===== config.mk =====
export PLATFORM = asap7
export DESIGN_NAME = key_event_queue
export DESIGN_NICKNAME = d
export VERILOG_FILES = /design/src/rtl/key_pkg.sv /design/src/rtl/key_evt_fifo.sv /design/src/rtl/key_event_queue.sv
export SDC_FILE = /design/constraint.sdc
export NUM_CORES = 1
export LEC_CHECK = 0
export BUFFER_PORTS_ARGS = -buffer_cell BUFx2_ASAP7_75t_R
export CAP_MARGIN = 30
export CORE_ASPECT_RATIO = 2
export CORE_MARGIN = 1
export CORE_UTILIZATION = 37
export CORNER = TC
export CTS_BUF_LIST = BUFx4_ASAP7_75t_R BUFx8_ASAP7_75t_R
export DETAILED_ROUTE_END_ITERATION = 16
export PLACE_DENSITY = 0.62
export SLEW_MARGIN = 25
export SYNTH_ARGS = -nofsm -noshare
export SYNTH_HDL_FRONTEND = slang
export SYNTH_HIERARCHICAL = 1
export SYNTH_MINIMUM_KEEP_SIZE = 0
export SYNTH_SLANG_ARGS = --single-unit

===== constraint.sdc =====
# times in ps, capacitances in fF
create_clock -name clk -period 780 [get_ports clk]
set_input_delay 39 -clock clk [delete_from_list [all_inputs] [get_ports clk]]
set_output_delay 39 -clock clk [all_outputs]
set_load 2 [all_outputs]

===== src/rtl/key_pkg.sv =====
// Shared event encoding and hold-FSM state type for the key event queue.
package key_pkg;

    localparam logic [1:0] EV_PRESS   = 2'b00;
    localparam logic [1:0] EV_RELEASE = 2'b01;
    localparam logic [1:0] EV_LONG    = 2'b10;
    localparam logic [1:0] EV_REPEAT  = 2'b11;

    localparam int EV_TYPE_MSB = 7;
    localparam int EV_TYPE_LSB = 6;
    localparam int EV_IDX_MSB  = 5;
    localparam int EV_IDX_LSB  = 0;

    typedef enum logic [1:0] {
        ST_IDLE = 2'd0,
        ST_HOLD = 2'd1,
        ST_RPT  = 2'd2,
        ST_DONE = 2'd3
    } hold_state_t;

    function automatic logic [7:0] mk_event(input logic [1:0] ev_type, input logic [5:0] idx);
        logic [7:0] ev;
        ev = '0;
        ev[EV_TYPE_MSB:EV_TYPE_LSB] = ev_type;
        ev[EV_IDX_MSB:EV_IDX_LSB]   = idx;
        return ev;
    endfunction

endpackage


===== src/rtl/key_evt_fifo.sv =====
// First-word fall-through event FIFO with occupancy count; a push into a full
// FIFO is accepted when a pop happens in the same cycle.
module key_evt_fifo #(
    parameter int DEPTH = 8,
    parameter int WIDTH = 8
) (
    input  logic                     clk,
    input  logic                     rst,
    input  logic                     push,
    input  logic [WIDTH-1:0]         push_data,
    input  logic                     pop,
    output logic [WIDTH-1:0]         rd_data,
    output logic                     empty,
    output logic                     full,
    output logic [$clog2(DEPTH):0]   count
);

    localparam int AW = $clog2(DEPTH);
    localparam int CW = AW + 1;

    logic [WIDTH-1:0] mem [DEPTH];
    logic [AW-1:0]    wr_ptr;
    logic [AW-1:0]    rd_ptr;
    logic             pop_do;
    logic             push_do;

    assign empty   = (count == '0);
    assign full    = (count == CW'(DEPTH));
    assign pop_do  = pop && !empty;
    assign push_do = push && (!full || pop_do);
    assign rd_data = empty ? '0 : mem[rd_ptr];

    always_ff @(posedge clk) begin
        if (push_do) begin
            mem[wr_ptr] <= push_data;
        end
    end

    // pointers wrap naturally because DEPTH is a power of two
    always_ff @(posedge clk or negedge rst) begin
        if (!rst) begin
            wr_ptr <= '0;
            rd_ptr <= '0;
            count  <= '0;
        end else begin
            if (push_do) wr_ptr <= wr_ptr + AW'(1);
            if (pop_do)  rd_ptr <= rd_ptr + AW'(1);
            case ({push_do, pop_do})
                2'b10:   count <= count + CW'(1);
                2'b01:   count <= count - CW'(1);
                default: count <= count;
            endcase
        end
    end

endmodule


===== src/rtl/key_event_queue.sv =====
// Turns debounced key levels into PRESS/RELEASE/LONG/REPEAT events queued for the CPU.
// KEY_REPEAT_EN enables REPEAT events after LONG; otherwise the hold FSM parks in DONE.
//   state   | meaning
//   IDLE    | no key tracked
//   HOLD    | counting towards LONG for held_idx
//   RPT     | counting REPEAT periods (KEY_REPEAT_EN)
//   DONE    | LONG sent, waiting for release (no KEY_REPEAT_EN)
module key_event_queue
    import key_pkg::*;
#(
    parameter int NKEYS      = 8,
    parameter int FIFO_DEPTH = 8,
    parameter int CNT_W      = 26,
    parameter int LONG_CYC   = 25_000_000,
    parameter int REPEAT_CYC = 5_000_000
) (
    input  logic                          clk,
    input  logic                          rst,
    input  logic [NKEYS-1:0]              key_level,
    input  logic                          rd_en,
    output logic                          ev_valid,
    output logic [7:0]                    ev_data,
    output logic [$clog2(FIFO_DEPTH):0]   ev_count,
    output logic                          ovf,
    input  logic                          ovf_clr
);

    if (NKEYS < 1 || NKEYS > 64 || FIFO_DEPTH < 2 || (FIFO_DEPTH & (FIFO_DEPTH - 1)) != 0
        || LONG_CYC < 2 || REPEAT_CYC < 2) begin : g_bad_cfg
        $error("key_event_queue: illegal parameter set");
    end

    localparam logic [CNT_W-1:0] LONG_LAST = CNT_W'(LONG_CYC - 1);
`ifdef KEY_REPEAT_EN
    localparam logic [CNT_W-1:0] RPT_LAST      = CNT_W'(REPEAT_CYC - 1);
    localparam hold_state_t      ST_AFTER_LONG = ST_RPT;
`else
    localparam hold_state_t      ST_AFTER_LONG = ST_DONE;
`endif

    function automatic logic [NKEYS-1:0] lowest_oh(input logic [NKEYS-1:0] v);
        return v & (~v + NKEYS'(1));
    endfunction

    function automatic logic [5:0] oh_idx(input logic [NKEYS-1:0] oh);
        logic [5:0] idx;
        idx = '0;
        for (int i = 0; i < NKEYS; i++) begin
            if (oh[i]) idx = 6'(i);
        end
        return idx;
    endfunction

    logic             armed;
    logic [NKEYS-1:0] lvl_q, pend_press, pend_rel;
    logic [NKEYS-1:0] rise, fall, rise_oh, press_oh, rel_oh;
    logic [NKEYS-1:0] gnt_press, gnt_rel, held_oh;
    logic             held_rel, pend_hold, gnt_hold, fire, push, pop, ovf_set;
    logic             fifo_empty, fifo_full;
    logic [1:0]       fire_type;
    logic [7:0]       hold_data, push_data;
    logic [5:0]       held_idx;
    logic [CNT_W-1:0] cnt;
    hold_state_t      state;

    // the first cycle after reset only samples, so keys held through reset stay silent
    assign rise     = armed ? (key_level & ~lvl_q) : '0;
    assign fall     = armed ? (~key_level & lvl_q) : '0;
    assign rise_oh  = lowest_oh(rise);
    assign press_oh = lowest_oh(pend_press);
    assign rel_oh   = lowest_oh(pend_rel);
    assign held_rel = |(held_oh & ~key_level);
    assign pop      = rd_en && !fifo_empty;
    assign ev_valid = !fifo_empty;

    always_comb begin
        gnt_hold  = 1'b0;
        gnt_press = '0;
        gnt_rel   = '0;
        push_data = '0;
        if (!fifo_full || pop) begin
            if (pend_hold) begin
                gnt_hold  = 1'b1;
                push_data = hold_data;
            end else if (|pend_press) begin
                gnt_press = press_oh;
                push_data = mk_event(EV_PRESS, oh_idx(press_oh));
            end else if (|pend_rel) begin
                gnt_rel   = rel_oh;
                push_data = mk_event(EV_RELEASE, oh_idx(rel_oh));
            end
        end
        push = gnt_hold || (|gnt_press) || (|gnt_rel);
    end

    always_comb begin
        fire      = 1'b0;
        fire_type = EV_LONG;
        if (!(|rise) && !held_rel) begin
            if (state == ST_HOLD && cnt == LONG_LAST) begin
                fire = 1'b1;
            end
`ifdef KEY_REPEAT_EN
            else if (state == ST_RPT && cnt == RPT_LAST) begin
                fire      = 1'b1;
                fire_type = EV_REPEAT;
            end
`endif
        end
    end

    assign ovf_set = (|(rise & pend_press & ~gnt_press))
                   || (|(fall & pend_rel & ~gnt_rel))
                   || (fire && pend_hold && !gnt_hold);

    always_ff @(posedge clk or negedge rst) begin
        if (!rst) begin
            armed      <= 1'b0;
            lvl_q      <= '0;
            pend_press <= '0;
            pend_rel   <= '0;
            ovf        <= 1'b0;
        end else begin
            armed      <= 1'b1;
            lvl_q      <= key_level;
            pend_press <= (pend_press & ~gnt_press) | rise;
            pend_rel   <= (pend_rel & ~gnt_rel) | fall;
            ovf        <= ovf_set || (ovf && !ovf_clr);
        end
    end

    always_ff @(posedge clk or negedge rst) begin
        if (!rst) begin
            state     <= ST_IDLE;
            cnt       <= '0;
            held_oh   <= '0;
            held_idx  <= '0;
            pend_hold <= 1'b0;
            hold_data <= '0;
        end else begin
            if (fire) begin
                pend_hold <= 1'b1;
                hold_data <= mk_event(fire_type, held_idx);
            end else if (gnt_hold) begin
                pend_hold <= 1'b0;
            end

            // a new press always takes over tracking, even while the old key releases
            if (|rise) begin
                state    <= ST_HOLD;
                cnt      <= '0;
                held_oh  <= rise_oh;
                held_idx <= oh_idx(rise_oh);
            end else if (state != ST_IDLE && held_rel) begin
                state   <= ST_IDLE;
                cnt     <= '0;
                held_oh <= '0;
            end else begin
                case (state)
                    ST_HOLD: begin
                        if (fire) begin
                            state <= ST_AFTER_LONG;
                            cnt   <= '0;
                        end else begin
                            cnt <= cnt + CNT_W'(1);
                        end
                    end
`ifdef KEY_REPEAT_EN
                    ST_RPT: begin
                        if (fire) cnt <= '0;
                        else      cnt <= cnt + CNT_W'(1);
                    end
`endif
                    default: ;
                endcase
            end
        end
    end

    key_evt_fifo #(
        .DEPTH (FIFO_DEPTH),
        .WIDTH (8)
    ) u_fifo (
        .clk       (clk),
        .rst       (rst),
        .push      (push),
        .push_data (push_data),
        .pop       (pop),
        .rd_data   (ev_data),
        .empty     (fifo_empty),
        .full      (fifo_full),
        .count     (ev_count)
    );

endmodule


Word-level counts from Yosys, hierarchy flattened
Memory sizes are Yosys's and may differ from the RTL's. Cells that the tools add are included.

Bits in registers: 86. RAM bits: 64. Input bits: 12. Output and inout bits: 14. Logic and storage cells: 141. Memories kept: 1.

Add/sub/neg operators: 8. Equal/unequal tests: 5. Muxes and demuxes: 54. Bitwise logic cells: 21. Reduce and logical (&&, ||, !) cells: 38.

Memory list: u_fifo.mem (words 8, bits a word 8, read ports 1, clocked after Yosys merged registers in 0, wr ports 1, RTL line key_evt_fifo.sv:21) `logic [WIDTH-1:0] mem [DEPTH];`.

Operators by type and width (number): two-way mux 8 bit (14); two-way mux 6 bit (18); two-way mux 26 bit (4); AND 8 bit (12); OR reduction 8 bit (8); inverter 8 bit (7); adder 26 x 1 -> 26 bit (second input constant) (1); equality test 26 x 25 -> 1 bit (second input constant) (1); adder 8 x 1 -> 8 bit (second input constant) (3); bitwise OR 8 bit (2); two-way mux 7 bit (2); two-way mux 1 bit (11); logical AND 1 bit (9); two-way mux 2 bit (4); case mux 4 bit (2 select lines) (1); nonzero test 2 bit (4); logical OR 1 bit (7); adder 3 x 1 -> 3 bit (second input constant) (2); logical NOT 1 bit (6); nonzero test 3 bit (2); adder 4 x 1 -> 4 bit (second input constant) (1); equality test 2 x 1 -> 1 bit (second input constant) (2); equality test 4 bit (second input constant) (1); logical NOT 4 bit (1); 3 further kinds (3).

Longest topological paths before layout
Gate-level depths: netlist of the first run.

Depth after elaboration: 14. Mapped depth: 16. Gate-level depth less buffers: 14.

Cells and area by module
Netlist of the first run, hierarchy kept.

Modules (own cells, without submodules): key_event_queue (times used 1, cells an instance 436, area an instance 61.819 um^2, sequential area each 26.536 um^2); key_evt_fifo (times used 1, cells an instance 457, area an instance 54.937 um^2, sequential area each 22.453 um^2).

Least setup slack after synthesis of the first run
No wires, ideal clock.

Kind: register -> register. From: register u_fifo.count[0]. To: register u_fifo.count[2]. Setup time: 8.5 ps. Arrival time: 511.5 ps. Required time: 771.5 ps. Path slack: 260.0 ps. Cell stages (with the launch flop): 17. Path buffers: 2. Clock period less this slack: 520.0 ps. Cells stage by stage: DFFASRHQNx1 > AND3x2 > NAND2x2 > INVx2 > OAI21x1 > BUFx2 > AND2x2 > AND3x1 > AO21x1 > BUFx2 > OR3x1 > INVx1 > FAx1 > INVx1 > OR4x1 > OA211x2 > OR4x1.

Word-level cells in the longest chain between the ends: 11. Elaborated cells between the ends (all ways): 22. Those cells by class: add/sub: 2; eq/ne: 3; mux: 4; reduce/logical: 13.

Ends and longest elaborated chain: from (decl) (RTL line key_evt_fifo.sv:15) `output logic [$clog2(DEPTH):0] count`; from (signal assigned) (RTL line key_evt_fifo.sv:49) `2'b10: count <= count + CW'(1);`; from (signal assigned) (RTL line key_evt_fifo.sv:50) `2'b01: count <= count - CW'(1);`; from (signal assigned) (RTL line key_evt_fifo.sv:51) `default: count <= count;`; logical NOT 4 bit * (RTL line key_evt_fifo.sv:27) `assign empty = (count == '0);`; net fifo_empty (RTL line key_event_queue.sv:59) `logic fifo_empty, fifo_full;`; logical NOT 1 bit * (RTL line key_event_queue.sv:73) `assign pop = rd_en && !fifo_empty;`; logical AND 1 bit * (RTL line key_event_queue.sv:73); logical OR 1 bit * (RTL line key_event_queue.sv:81) `if (!fifo_full || pop) begin`; two-way mux 8 bit (RTL line key_event_queue.sv:81); OR reduction 8 bit (RTL line key_event_queue.sv:93) `push = gnt_hold || (|gnt_press) || (|gnt_rel);`; logical OR 1 bit (RTL line key_event_queue.sv:93); logical OR 1 bit * (RTL line key_event_queue.sv:93); net push (RTL line key_event_queue.sv:58) `logic held_rel, pend_hold, gnt_hold, fire, push, pop, ovf_set;`; logical AND 1 bit * (RTL line key_evt_fifo.sv:30) `assign push_do = push && (!full || pop_do);`; equality test 2 x 1 -> 1 bit / equality test 2 bit (equally long branches) (RTL line key_evt_fifo.sv:48) `case ({push_do, pop_do})`; case mux 4 bit (2 select lines) / nonzero test 2 bit (equally long branches).

The timed path passes the listed nets; every way through them passes the cells marked *. A chain may end at the register's enable or synchronous reset.

Final worst setup path of the first run
From: register u_fifo.count[3]. To: register u_fifo.count[2].

Same word-level chain as after synthesis.

==> results of run 1 <==
==> worst max-delay path: cells and delay by family, from the launching register on <==
family / cells / cell delay, ps
DFF: 1 / 94
buffers and inverters: 3 / 68
adders and majority gates: 1 / 42
AOI/OAI and AO/OA: 3 / 147
and+or+nand+nor: 6 / 227
==> metal layers <==
metal | GRT usage, % | part of all wire, % | up-vias
M3 | 20.00 | 61 | 260
M5 | 2.587 | 2.2 | 0
M7 | 0 | 0 | -
M4 | 1.420 | 4.1 | 40
M6 | 0 | 0 | 0
M2 | 13.92 | 33 | 4651
M1 | - | - | 3242
==> worst max path at each step <==
stage	endpoint	slack (ps)	cells past startpoint
5_1_grt	u_fifo/count[2]	170	13
3_3_place_gp	u_fifo/count[2]	204	14
6_report	u_fifo/count[2]	190	13
2_1_floorplan	u_fifo/count[2]	260	16
3_5_place_dp	u_fifo/count[2]	197	14
4_1_cts	u_fifo/count[2]	195	13
==> layout by cell type (no fill, tap or decap), types with 37 or more instances in the layout <==
master       netlist  routed
TIEHIx1            2      81
OR3x1             37      37
AO21x1           100     100
AND3x1            90      90
DFFASRHQNx1       80      80
DFFHQNx1          64      64
NAND2x1           53      53
BUFx2             36      42
AND2x2            41      41
INVx1            115     117
==> logic make-up (layout without fill, tap and decap cells) <==
kind of cell,count (synthesis),after routing
AOI/OAI and AO/OA,225,225
xor gates and xnor gates,6,6
other,3,105
buffers and inverters,164,193
adders and majority gates,1,1
DFF,144,144
and+or+nand+nor,350,350
==> state kept, by name (all words and copies together) (netlist names) <==
name           flops
u_fifo/mem        64
cnt               26
held_oh            8
lvl_q              8
pend_press         8
pend_rel           8
hold_data          4
u_fifo/count       4
held_idx           3
u_fifo/rd_ptr      3
u_fifo/wr_ptr      3
state              2
armed              1
ovf                1
pend_hold          1
==> power by group through the flow <==
stage	combinational, W	sequential [W]	clock [W]
6_report	0.000417	0.000349	0.000170
5_1_grt	0.000437	0.000353	0.000179
4_1_cts	0.000418	0.000349	0.000173
3_5_place_dp	0.000415	0.000355	0
3_3_place_gp	0.000413	0.000354	0
2_1_floorplan	0.000383	0.000326	0
==> layout make-up <==
cell class	count	area (um^2)
tie cells	105	4.593
flip-flops and latches	144	48.99
fillers	1689	180.5
clock inverters	6	0.3499
multi-input cells	582	58.80
clock buffers	24	3.762
repair buffers	46	3.645
well taps	184	5.365
inverters	117	5.161
==> per-stage QoR <==
| step | util (%) | total power (W) | area [um^2] | cells | setup WS (ps) |
|---|---|---|---|---|---|
| 3_3_place_gp | 40.17 | 0.0007673 | 125.0 | 1160 | 204.2 |
| 3_5_place_dp | 40.17 | 0.0007701 | 125.0 | 1160 | 197.1 |
| 2_1_floorplan | - | 0.0007085 | 121.2 | 995 | 260.0 |
| 4_1_cts | 41.89 | 0.0009395 | 130.3 | 1207 | 194.8 |
| 6_report | 41.99 | 0.0009352 | 130.7 | 1208 | 190.1 |
| 5_1_grt | 41.99 | 0.0009687 | 130.7 | 1208 | 170.3 |
==> repair_timing <==
action	in CTS	in global routing
endpoints found under the hold margin	30	0
hold buffers	17	0
setup buffers	0	0
==> summary.md, run 1 <==
| Metric | Value |
|---|---|
| Area of the die | 394.9 um^2 |
| DR WL M4 | 104 um |
| FF-to-FF End | u_fifo/count[2] |
| Tot GR Track Use | around 8% |
| GRT overflow | 0 |
| First-pass DRT Iterations | 5 |
| Combinational Power Share | between 40 and 50% |
| Slew Limit Fails | 0 |
| Post-synthesis cell count | 893 |
| Starting density of the core | 37.52% |
| Hold Path Class | input port to async pin |
| Fin Hold WS | 3.301 ps |
| Max-slew headroom at the worst pin | 35.08% |
| CTS root buffer | BUFx8 |
| Via density | a little under 7 |
| Post-detail-place hpwl | 1.899 mm |
| Antenna Cells | 0 |
| Ys flop type | DFFASRHQNx1 |
| Clock power share | 18.2% |
| Final setup TNS | 0 ps |
| Final Hold Viols | 0 |
| Clock Path Buffers | 2 |
| Syn Std Cell Area | ~120 um^2 |
| Lkg Pwr | 94.83 nW |
| Worst Setup SP | u_fifo/count[3] |
| Port-buffer cells | 25 |
| Final period util | 75.63% |
| DRC | 0 |
| Clock sink total | 144 |
| Setup violations, final | 0 |
| Clock skew | 5.285 ps |
| Net Sw Frac | 38.38% |
| Arr. time, crit path | 646 ps |
| Routed WL | about 2.5 mm |
| CP max stage cell | DFFASRHQNx1 |
| R2R depth | 13 |
| Largest net degree at the start of global routing | 59 |
| Worst EP required | 836 ps |
| PostCTS Resize Cnt | 0 |
| Routed length on M2 | 827 um |
| Number of nets with antenna violations after routing | 0 |
| Max stage delay on crit path | 94 ps |
| Seq cells post-synth | 144 |
| Top post-synthesis cells by count | INVx1, AO21x1, AND3x1 |
| RSZ-0062 raised after global routing | false |
| Netlist cell types | 49 |
| IO Pins | 26 |
| Drt wl/cell | 2.102 um |
| CTS tree | built |
| R2R setup slack | around 190 ps |
| Clock Pin Slew Worst Setup and Hold Paths | 16 ps |
| CP endpoint kind | flop |
| Worst vdd ir | approximately 0.0016 V |
| Complex-gate fraction of the synthesized area | 21.05% |
| Mapped Avg Cell Area | 0.1307 um^2 |
| Worst R2R Start | u_fifo/count[3] |
| Largest family of logic cells by synthesized area | simple AND/OR/NAND/NOR gates |
| Simple-Gate Fraction of Synth Area | about 28% |
| Clock period minus worst slack | 589.9 ps |
| FFs w/ async S/R, synth | between 50 and 60% |
| XOR/XNOR Fraction of Synth Area | 0.8242% |
| Worst Tran Pin Value | 207.7 ps |
| Core Box Area | 311.2 um^2 |
| Horiz. Die Dim | roughly 15 um |
| Synth area leader | DFFASRHQNx1 |
| Total number of vias | 8,193 |
| Status | completed |
| CP cell instances | NAND2x2 > INVx2 > OAI21x1 > AND2x2 > AND3x1 > AO21x1 > OR3x1 > INVx1 > FAx1 > INVx1 > OR4x1 > OA211x2 > OR4x1 |
| Top post-synthesis cells by area | DFFASRHQNx1, DFFHQNx1, AO21x1 |
| Seq pwr share | 37.3% |
| Post-synthesis adder-cell area fraction | 0.1748% |
| CTS H-Tree Depth | 4 |
| Int Pwr | between 0.0005 and 0.0006 W |
| Clock latency on the worst-skew pair | between 60 and 70 ps |
| Num CTS Buffers | 17 |
| Fmax | 1695 MHz |
| Critical path class | flop to flop |
| First-pass GRT wire length | 3.922 mm |
| Share of the synthesized area in the top cell type | 25.97% |
| Die height | 27.12 um |
| Power per cell area | 7157 nW/um^2 |
| Row count | 92 |
| Count of nets after finishing | 1,026 |
| Syn. warnings | 33 |
| Vias in the first global route | around 7,600 |
| Iteration-0 DRC Markers | 145 |
| Gpl congestion | a little under 0.6 |
| Crit Path Max Fanout | 15 |
| Max-Cap Viols | 0 |
| Sequential cell area fraction in the yosys report | 41.96% |
| Share of cells above drive strength 1 | 20.12% |
| Most common cell in the netlist | INVx1 |
| Layout Area Growth over Synthesis | 11.91% |
| Psw | 0.0003589 W |
| Critical Path Source Type | flop |
| M3 wire length | 1.550 mm |
No activity file was read; power rests on OpenSTA's default activity.
==> inputs of run 2 (changes only) <==
==> constraint.sdc (replaced) <==
# times in ps, capacitances in fF
create_clock -name clk -period 580 [get_ports clk]
set_input_delay 29 -clock clk [delete_from_list [all_inputs] [get_ports clk]]
set_output_delay 29 -clock clk [all_outputs]
set_load 2 [all_outputs]
==> run 2 against run 1 <==
  * Non-clock buffer count increased by 4
  * Total power increased by 34%
  * Maximum frequency increased by 16%
  * Core utilization about the same
  * Cell count increased by 0.33%
  * Clock power increased by 29%
  * Critical path depth increased by 1
  * Critical path type unchanged
  * Combinational power increased by 37%
  * Global-route usage about the same
  * Hold slack improved by 1.1 ps
  * Critical endpoint unchanged
  * Flip-flop and latch count unchanged
  * Highest routed layer unchanged
==> summary.md, run 2 (synthesis results as in run 1) <==
| Metric | Value |
|---|---|
| Tot GR Track Use | 7.982% (was 7.965%) |
| Post-detail-place hpwl | 1.885 mm (was 1.899 mm) |
| Routed length on M2 | 797 um (was 827 um) |
| Count of nets after finishing | 1,030 (was 1,026) |
| GRT busiest layer | M3 (unchanged) |
| CTS tree | built (unchanged) |
| Levels on crit path | 14 (was 13) |
| First-pass DRT Iterations | 4 (was 5) |
| Final Hold Viols | 0 (unchanged) |
| Iteration-0 DRC Markers | 122 (was 145) |
| First-pass GRT wire length | 3.926 mm (was 3.922 mm) |
| Clock skew | 4.471 ps (was 5.285 ps) |
| RSZ-0062 raised after global routing | false (unchanged) |
| Drt wl/cell | 2.085 um (was 2.102 um) |
| Gpl congestion | 0.5665 (was 0.5805) |
| Worst vdd ir | 0.002399 V (was 0.001638 V) |
| R2R depth | 14 (was 13) |
| Lkg Pwr | 94.63 nW (was 94.83 nW) |
| Clock Pin Slew Worst Setup and Hold Paths | 15 ps (was 16 ps) |
| Core Box Area | 311.2 um^2 (unchanged) |
| Clock latency on the worst-skew pair | 65 ps (about the same) |
| Total number of vias | 8,125 (was 8,193) |
| DR WL M4 | 117 um (was 104 um) |
| Row count | 92 (unchanged) |
| Commonest non-fill, non-tap cell in the layout | INVx1 (unchanged) |
| Power per cell area | 9584 nW/um^2 (was 7157 nW/um^2) |
| M2 GRT Util | 13.77% (was 13.92%) |
| Routed WL | 2.527 mm (was 2.539 mm) |
| Critical path's top delay family | simple AND/OR/NAND/NOR gates (unchanged) |
| CP max stage cell | DFFASRHQNx1 (unchanged) |
| Status | completed (unchanged) |
| Regs by FF count | u_fifo/mem (64), cnt (26) (unchanged) |
| Setup violations, final | 0 (unchanged) |
| CTS H-Tree Depth | 4 (unchanged) |
| Max-slew headroom at the worst pin | 34.72% (was 35.08%) |
| Worst EP required | 638 ps (was 836 ps) |
| Final core utilization | 41.96% (was 41.99%) |
| Setup ws final | 73.32 ps (was 190.1 ps) |
| Worst R2R Start | u_fifo/count[0] (was u_fifo/count[3]) |
| Clock sink total | 144 (unchanged) |
| Vias in the first global route | 7,580 (was 7,637) |
| GR Util M4 | 1.833% (was 1.420%) |
| Horiz. Die Dim | 14.56 um (unchanged) |
| Largest net degree at the start of global routing | 50 (was 59) |
| CP cell instances | AND3x2 > NAND2x2 > INVx2 > OAI21x1 > BUFx3 > OA21x2 > AO21x1 > OR3x1 > INVx1 > FAx1 > INVx1 > OR4x1 > OA211x2 > OR4x1 (was NAND2x2 > INVx2 > OAI21x1 > AND2x2 > AND3x1 > AO21x1 > OR3x1 > INVx1 > FAx1 > INVx1 > OR4x1 > OA211x2 > OR4x1) |
| Clock Path Buffers | 2 (unchanged) |
| Max reg flops | 64 (unchanged) |
| Buf/Inv on CP | 4 (was 3) |
| Max-Cap Viols | 0 (unchanged) |
| R2R setup slack | 73 ps (was 190 ps) |
| Layout Area Growth over Synthesis | 11.83% (was 11.91%) |
| Final period util | 87.36% (was 75.63%) |
| Tot Pwr | 0.001251 W (was 0.0009352 W) |
| PostCTS Resize Cnt | 0 (unchanged) |
| CTS root buffer | BUFx8 (unchanged) |
| Grt M3 use | 19.97% (was 20.00%) |
| DRC | 0 (unchanged) |
| Num CTS Buffers | 17 (unchanged) |
| GRT overflow | 0 (unchanged) |
| Final setup TNS | 0 ps (unchanged) |
| Starting density of the core | 37.52% (unchanged) |
| Port-buffer cells | 25 (unchanged) |
| M3 wire length | 1.555 mm (was 1.550 mm) |
| CP endpoint kind | flop (unchanged) |
| Crit Path Max Fanout | 14 (was 15) |
| FF-to-FF End | u_fifo/count[2] (unchanged) |
| Number of nets with antenna violations after routing | 0 (unchanged) |
| FILL cells | 1,610 (was 1,689) |
| Hold Path Class | input port to async pin (unchanged) |
| Dpl ws | 80.05 ps (was 197.1 ps) |
| Critical Path Source Type | flop (unchanged) |
| Reg with most FFs | u_fifo/mem (unchanged) |
| Share of cells above drive strength 1 | 19.94% (was 20.12%) |
| Slew Limit Fails | 0 (unchanged) |
| Die height | 27.12 um (unchanged) |
| Most frequent cells in the layout | INVx1, AO21x1, AND3x1 (unchanged) |
| Max stage delay on crit path | 83 ps (was 94 ps) |
| Via density | 6.704 (was 6.782) |
| Antenna Cells | 0 (unchanged) |
| IO Pins | 26 (unchanged) |
| Clock period minus worst slack | 506.7 ps (was 589.9 ps) |
| Arr. time, crit path | 564 ps (was 646 ps) |
| Area of the die | 394.9 um^2 (unchanged) |
| Critical path class | flop to flop (unchanged) |
| Worst Tran Pin Value | 208.9 ps (was 207.7 ps) |
| Fmax | 1974 MHz (was 1695 MHz) |
-- run 2: final cells by class --
type | instances | area, um^2 | share of cell area, %
Tap cell | 184 | 5.365 | 4.109
Timing Repair Buffer | 50 | 3.762 | 2.881
Clock inverter | 9 | 0.4374 | 0.3350
Inverter | 117 | 5.161 | 3.953
Clock buffer | 21 | 3.455 | 2.647
Tie cell | 105 | 4.593 | 3.518
Sequential cell | 144 | 48.99 | 37.52
Multi-Input combinational cell | 582 | 58.80 | 45.04
-- run 2: metal layers --
metal,part of all wire (%),up-vias
M7,0,-
M6,0,0
M5,2.3,0
M4,4.6,36
M3,62,271
M2,32,4568
M1,-,3250
-- run 2: report_power, final --
group / internal, W / switching [W]
combinational: 0.000264 / 0.000308
clock: 0.000117 / 0.000103
sequential: 0.000387 / 0.0000725
-- run 2: worst register-to-register path, stage by stage, from the launching register on --
cell	delay [ps]
DFFASRHQNx1	83
AND3x2	37
NAND2x2	28
INVx2	30
OAI21x1	22
BUFx3	34
OA21x2	28
AO21x1	18
OR3x1	25
INVx1	19
FAx1	40
INVx1	22
OR4x1	40
OA211x2	36
OR4x1	39
-- run 2: how the worst max path moves through the flow --
stage                         start               to  slack (ps)
global route        u_fifo/count[0]  u_fifo/count[2]          55
global placement    u_fifo/count[0]  u_fifo/count[1]          86
detailed placement  u_fifo/count[0]  u_fifo/count[1]          80
finish              u_fifo/count[0]  u_fifo/count[2]          73
CTS                 u_fifo/count[0]  u_fifo/count[2]          78
floorplan           u_fifo/count[0]  u_fifo/count[2]          60
-- run 2: metrics by stage --
step / hold WS (ps) / std cells / cell area, um^2
floorplan: 7.837 / 995 / 121.2
global placement: 40.34 / 1165 / 125.4
detailed placement: 40.06 / 1165 / 125.4
CTS: 2.276 / 1212 / 130.6
global route: 2.136 / 1212 / 130.6
finish: 4.372 / 1212 / 130.6
-- run 2: repair_timing --
action	in CTS	in global routing
hold buffers	17	0
setup buffers	0	0
hold endpoints to repair	44	0
==> inputs of run 3 (changes only) <==
--- a/config.mk
+++ b/config.mk
@@ -5,7 +5,7 @@
 export SDC_FILE = /design/constraint.sdc
 export NUM_CORES = 1
 export LEC_CHECK = 0
-export BUFFER_PORTS_ARGS = -buffer_cell BUFx2_ASAP7_75t_R
+export BUFFER_PORTS_ARGS = -buffer_cell BUFx4_ASAP7_75t_R
 export CAP_MARGIN = 30
 export CORE_ASPECT_RATIO = 2
 export CORE_MARGIN = 1
@@ -14,7 +14,6 @@
 export CTS_BUF_LIST = BUFx4_ASAP7_75t_R BUFx8_ASAP7_75t_R
 export DETAILED_ROUTE_END_ITERATION = 16
 export PLACE_DENSITY = 0.62
-export SLEW_MARGIN = 25
 export SYNTH_ARGS = -nofsm -noshare
 export SYNTH_HDL_FRONTEND = slang
 export SYNTH_HIERARCHICAL = 1
==> run 3 against run 2 <==
  * Cell area increased by 0.55%
  * Non-clock buffer count fell by 2
  * Global-route usage fell by 0.071 points
  * Via count up 0.22%
  * Hold slack gained 3.0 ps
  * Core utilization is 0.23 points higher
  * Cell count unchanged
  * First-iteration DRC count increased by 65%
  * Largest power group unchanged
==> summary.md, run 3 (synthesis results as in run 1) <==
| Metric | Value |
|---|---|
| Core Box Area | 311.2 um^2 (unchanged) |
| CP endpoint kind | flop (unchanged) |
| Most common cell on crit path | AO21x1 |
| Regs by FF count | u_fifo/mem (64), cnt (26) (unchanged) |
| Arr. time, crit path | 559 ps (was 564 ps) |
| Iteration-0 DRC Markers | 201 (was 122) |
| Worst EP required | 621 ps (was 638 ps) |
| Area of the die | 394.9 um^2 (unchanged) |
| Clock Pin Slew Worst Setup and Hold Paths | 16 ps (was 15 ps) |
| Row count | 92 (unchanged) |
| Num CTS Buffers | 17 (unchanged) |
| Reg with most FFs | u_fifo/mem (unchanged) |
| Status | completed (unchanged) |
| R2R setup slack | 62 ps (was 73 ps) |
| Fmax | 1931 MHz (was 1974 MHz) |
| First-pass DRT Iterations | 4 (unchanged) |
| Routed WL | 2.532 mm (was 2.527 mm) |
| Post-detail-place hpwl | 1.881 mm (was 1.885 mm) |
| Most frequent cells in the layout | INVx1, AO21x1, AND3x1 (unchanged) |
| Horiz. Die Dim | 14.56 um (unchanged) |
| First-pass GRT wire length | 3.883 mm (was 3.926 mm) |
| Via density | 6.719 (was 6.704) |
| Critical Path Source Type | flop (unchanged) |
| Vias in the first global route | 7,681 (was 7,580) |
| Final core utilization | 42.19% (was 41.96%) |
| Tot Pwr | 0.001269 W (was 0.001251 W) |
| Final Hold Viols | 0 (unchanged) |
| Number of nets with antenna violations after routing | 0 (unchanged) |
| Cts hold-fix bufs | 17 (unchanged) |
| Worst vdd ir | 0.002655 V (was 0.002399 V) |
| Commonest non-fill, non-tap cell in the layout | INVx1 (unchanged) |
| Gpl congestion | 0.5664 (was 0.5665) |
| CP cell instances | AND3x2 > NAND2x2 > INVx2 > OAI21x1 > BUFx3 > OA21x2 > AO21x1 > OR3x1 > INVx1 > FAx1 > AND4x1 > AO21x1 > AOI221x1 (was AND3x2 > NAND2x2 > INVx2 > OAI21x1 > BUFx3 > OA21x2 > AO21x1 > OR3x1 > INVx1 > FAx1 > INVx1 > OR4x1 > OA211x2 > OR4x1) |
| Antenna Cells | 0 (unchanged) |
| R2R depth | 13 (was 14) |
| Max-slew headroom at the worst pin | 28.61% (was 34.72%) |
| CP max stage cell | DFFASRHQNx1 (unchanged) |
| Clock Path Buffers | 2 (unchanged) |
| Critical path class | flop to flop (unchanged) |
| Net Sw Frac | 38.45% (was 38.63%) |
| Die height | 27.12 um (unchanged) |
| Share of cells above drive strength 1 | 20.43% (was 19.94%) |
| Max-Cap Viols | 0 (unchanged) |
| DRC | 0 (unchanged) |
| Placed instance area | 126.0 um^2 (was 125.4 um^2) |
| GRT overflow | 0 (unchanged) |
| Final setup TNS | 0 ps (unchanged) |
| Seq pwr share | 36.2% (was 36.7%) |
| Hold Path Class | input port to async pin (unchanged) |
| Final period util | 89.28% (was 87.36%) |
| Layout Area Growth over Synthesis | 12.44% (was 11.83%) |
| Clock skew | 5.050 ps (was 4.471 ps) |
| Lkg Pwr | 95.98 nW (was 94.63 nW) |
| Power per cell area | 9670 nW/um^2 (was 9584 nW/um^2) |
| PostCTS Resize Cnt | 0 (unchanged) |
| FF-to-FF End | u_fifo/count[1] (was u_fifo/count[2]) |
| Critical path's top delay family | simple AND/OR/NAND/NOR gates (unchanged) |
| Port-buffer cells | 25 (unchanged) |
| Clock sink total | 144 (unchanged) |
| Combinational Power Share | 46.2% (was 45.7%) |
| Worst R2R Start | u_fifo/count[0] (unchanged) |
| Largest net degree at the start of global routing | 81 (was 50) |
| Max stage delay on crit path | 83 ps (about the same) |
| CTS tree | built (unchanged) |
| Max reg flops | 64 (unchanged) |
| Fin Hold WS | 7.395 ps (was 4.372 ps) |
| CTS H-Tree Depth | 4 (unchanged) |
| Clock latency on the worst-skew pair | 65 ps (about the same) |
| Setup violations, final | 0 (unchanged) |
| CTS root buffer | BUFx8 (unchanged) |
| Int Pwr | 0.0007812 W (was 0.0007679 W) |
| Count of nets after finishing | 1,028 (was 1,030) |
| Clock power share | 17.6% (was 17.5%) |
| Layout Cell Area excl Fill | 131.3 um^2 (was 130.6 um^2) |
| Crit Path Max Fanout | 13 (was 14) |
| Starting density of the core | 37.52% (unchanged) |
| Worst Tran Pin Value | 228.5 ps (was 208.9 ps) |
| Drt wl/cell | 2.089 um (was 2.085 um) |
| Tot GR Track Use | 7.911% (was 7.982%) |
| RSZ-0062 raised after global routing | false (unchanged) |
| Total number of vias | 8,143 (was 8,125) |
| Psw | 0.0004882 W (was 0.0004834 W) |
| IO Pins | 26 (unchanged) |
| # Post-CTS Setup Buffers | 0 (unchanged) |
| Slew Limit Fails | 0 (unchanged) |
| Buf/Inv on CP | 3 (was 4) |
| Clock period minus worst slack | 517.8 ps (was 506.7 ps) |
-- run 3: cell types whose count changed in the layout (fill, tap and decap cells not counted) --
cell | before | now
INVx2 | 2 | 9
BUFx2 | 42 | 17
BUFx4 | 3 | 27
BUFx3 | 8 | 6
INVx3 | 2 | 3
INVx1 | 122 | 117
-- run 3: worst max-delay path by stage --
stage                     from          endpoint  cells after the start
2_1_floorplan  u_fifo/count[0]   u_fifo/count[2]                     16
3_3_place_gp   u_fifo/count[0]  u_fifo/mem[6][4]                     11
3_5_place_dp   u_fifo/count[0]  u_fifo/mem[6][5]                     11
4_1_cts        u_fifo/count[0]   u_fifo/count[2]                     14
5_1_grt        u_fifo/count[0]   u_fifo/count[2]                     14
6_report       u_fifo/count[0]   u_fifo/count[1]                     13
-- run 3: layout make-up --
cell class / instances / area [um^2]
timing repair buffer: 48 / 4.316
multi-input combinational: 582 / 58.80
tap: 184 / 5.365
clock inverter: 12 / 0.6998
fill: 1634 / 179.9
sequential: 144 / 48.99
tie: 105 / 4.593
inverter: 117 / 5.161
clock buffer: 20 / 3.353
-- run 3: power groups by stage --
stage	logic [W]	registers [W]	clock network, W
finish	0.000587	0.000460	0.000223
global route	0.000615	0.000465	0.000236
CTS	0.000588	0.000460	0.000227
detailed placement	0.000585	0.000468	0
global placement	0.000582	0.000466	0
floorplan	0.000515	0.000438	0
-- run 3: layer usage --
metal,wire [um],GRT usage [%],up-vias,part of all wire (%)
M1,-,-,3248,-
M2,813,13.32,4579,32
M3,1543,19.85,278,61
M4,114,1.964,38,4.5
M5,61,2.567,0,2.4
M6,0,0,0,0
M7,0,0,-,0
-- run 3: per-stage QoR --
| step | setup WS, ps | instances |
|---|---|---|
| after detailed placement | 72.45 | 1163 |
| after global routing | 50.03 | 1212 |
| after global placement | 82.27 | 1163 |
| after floorplan | 60.01 | 995 |
| final | 62.16 | 1212 |
| after CTS | 70.51 | 1212 |
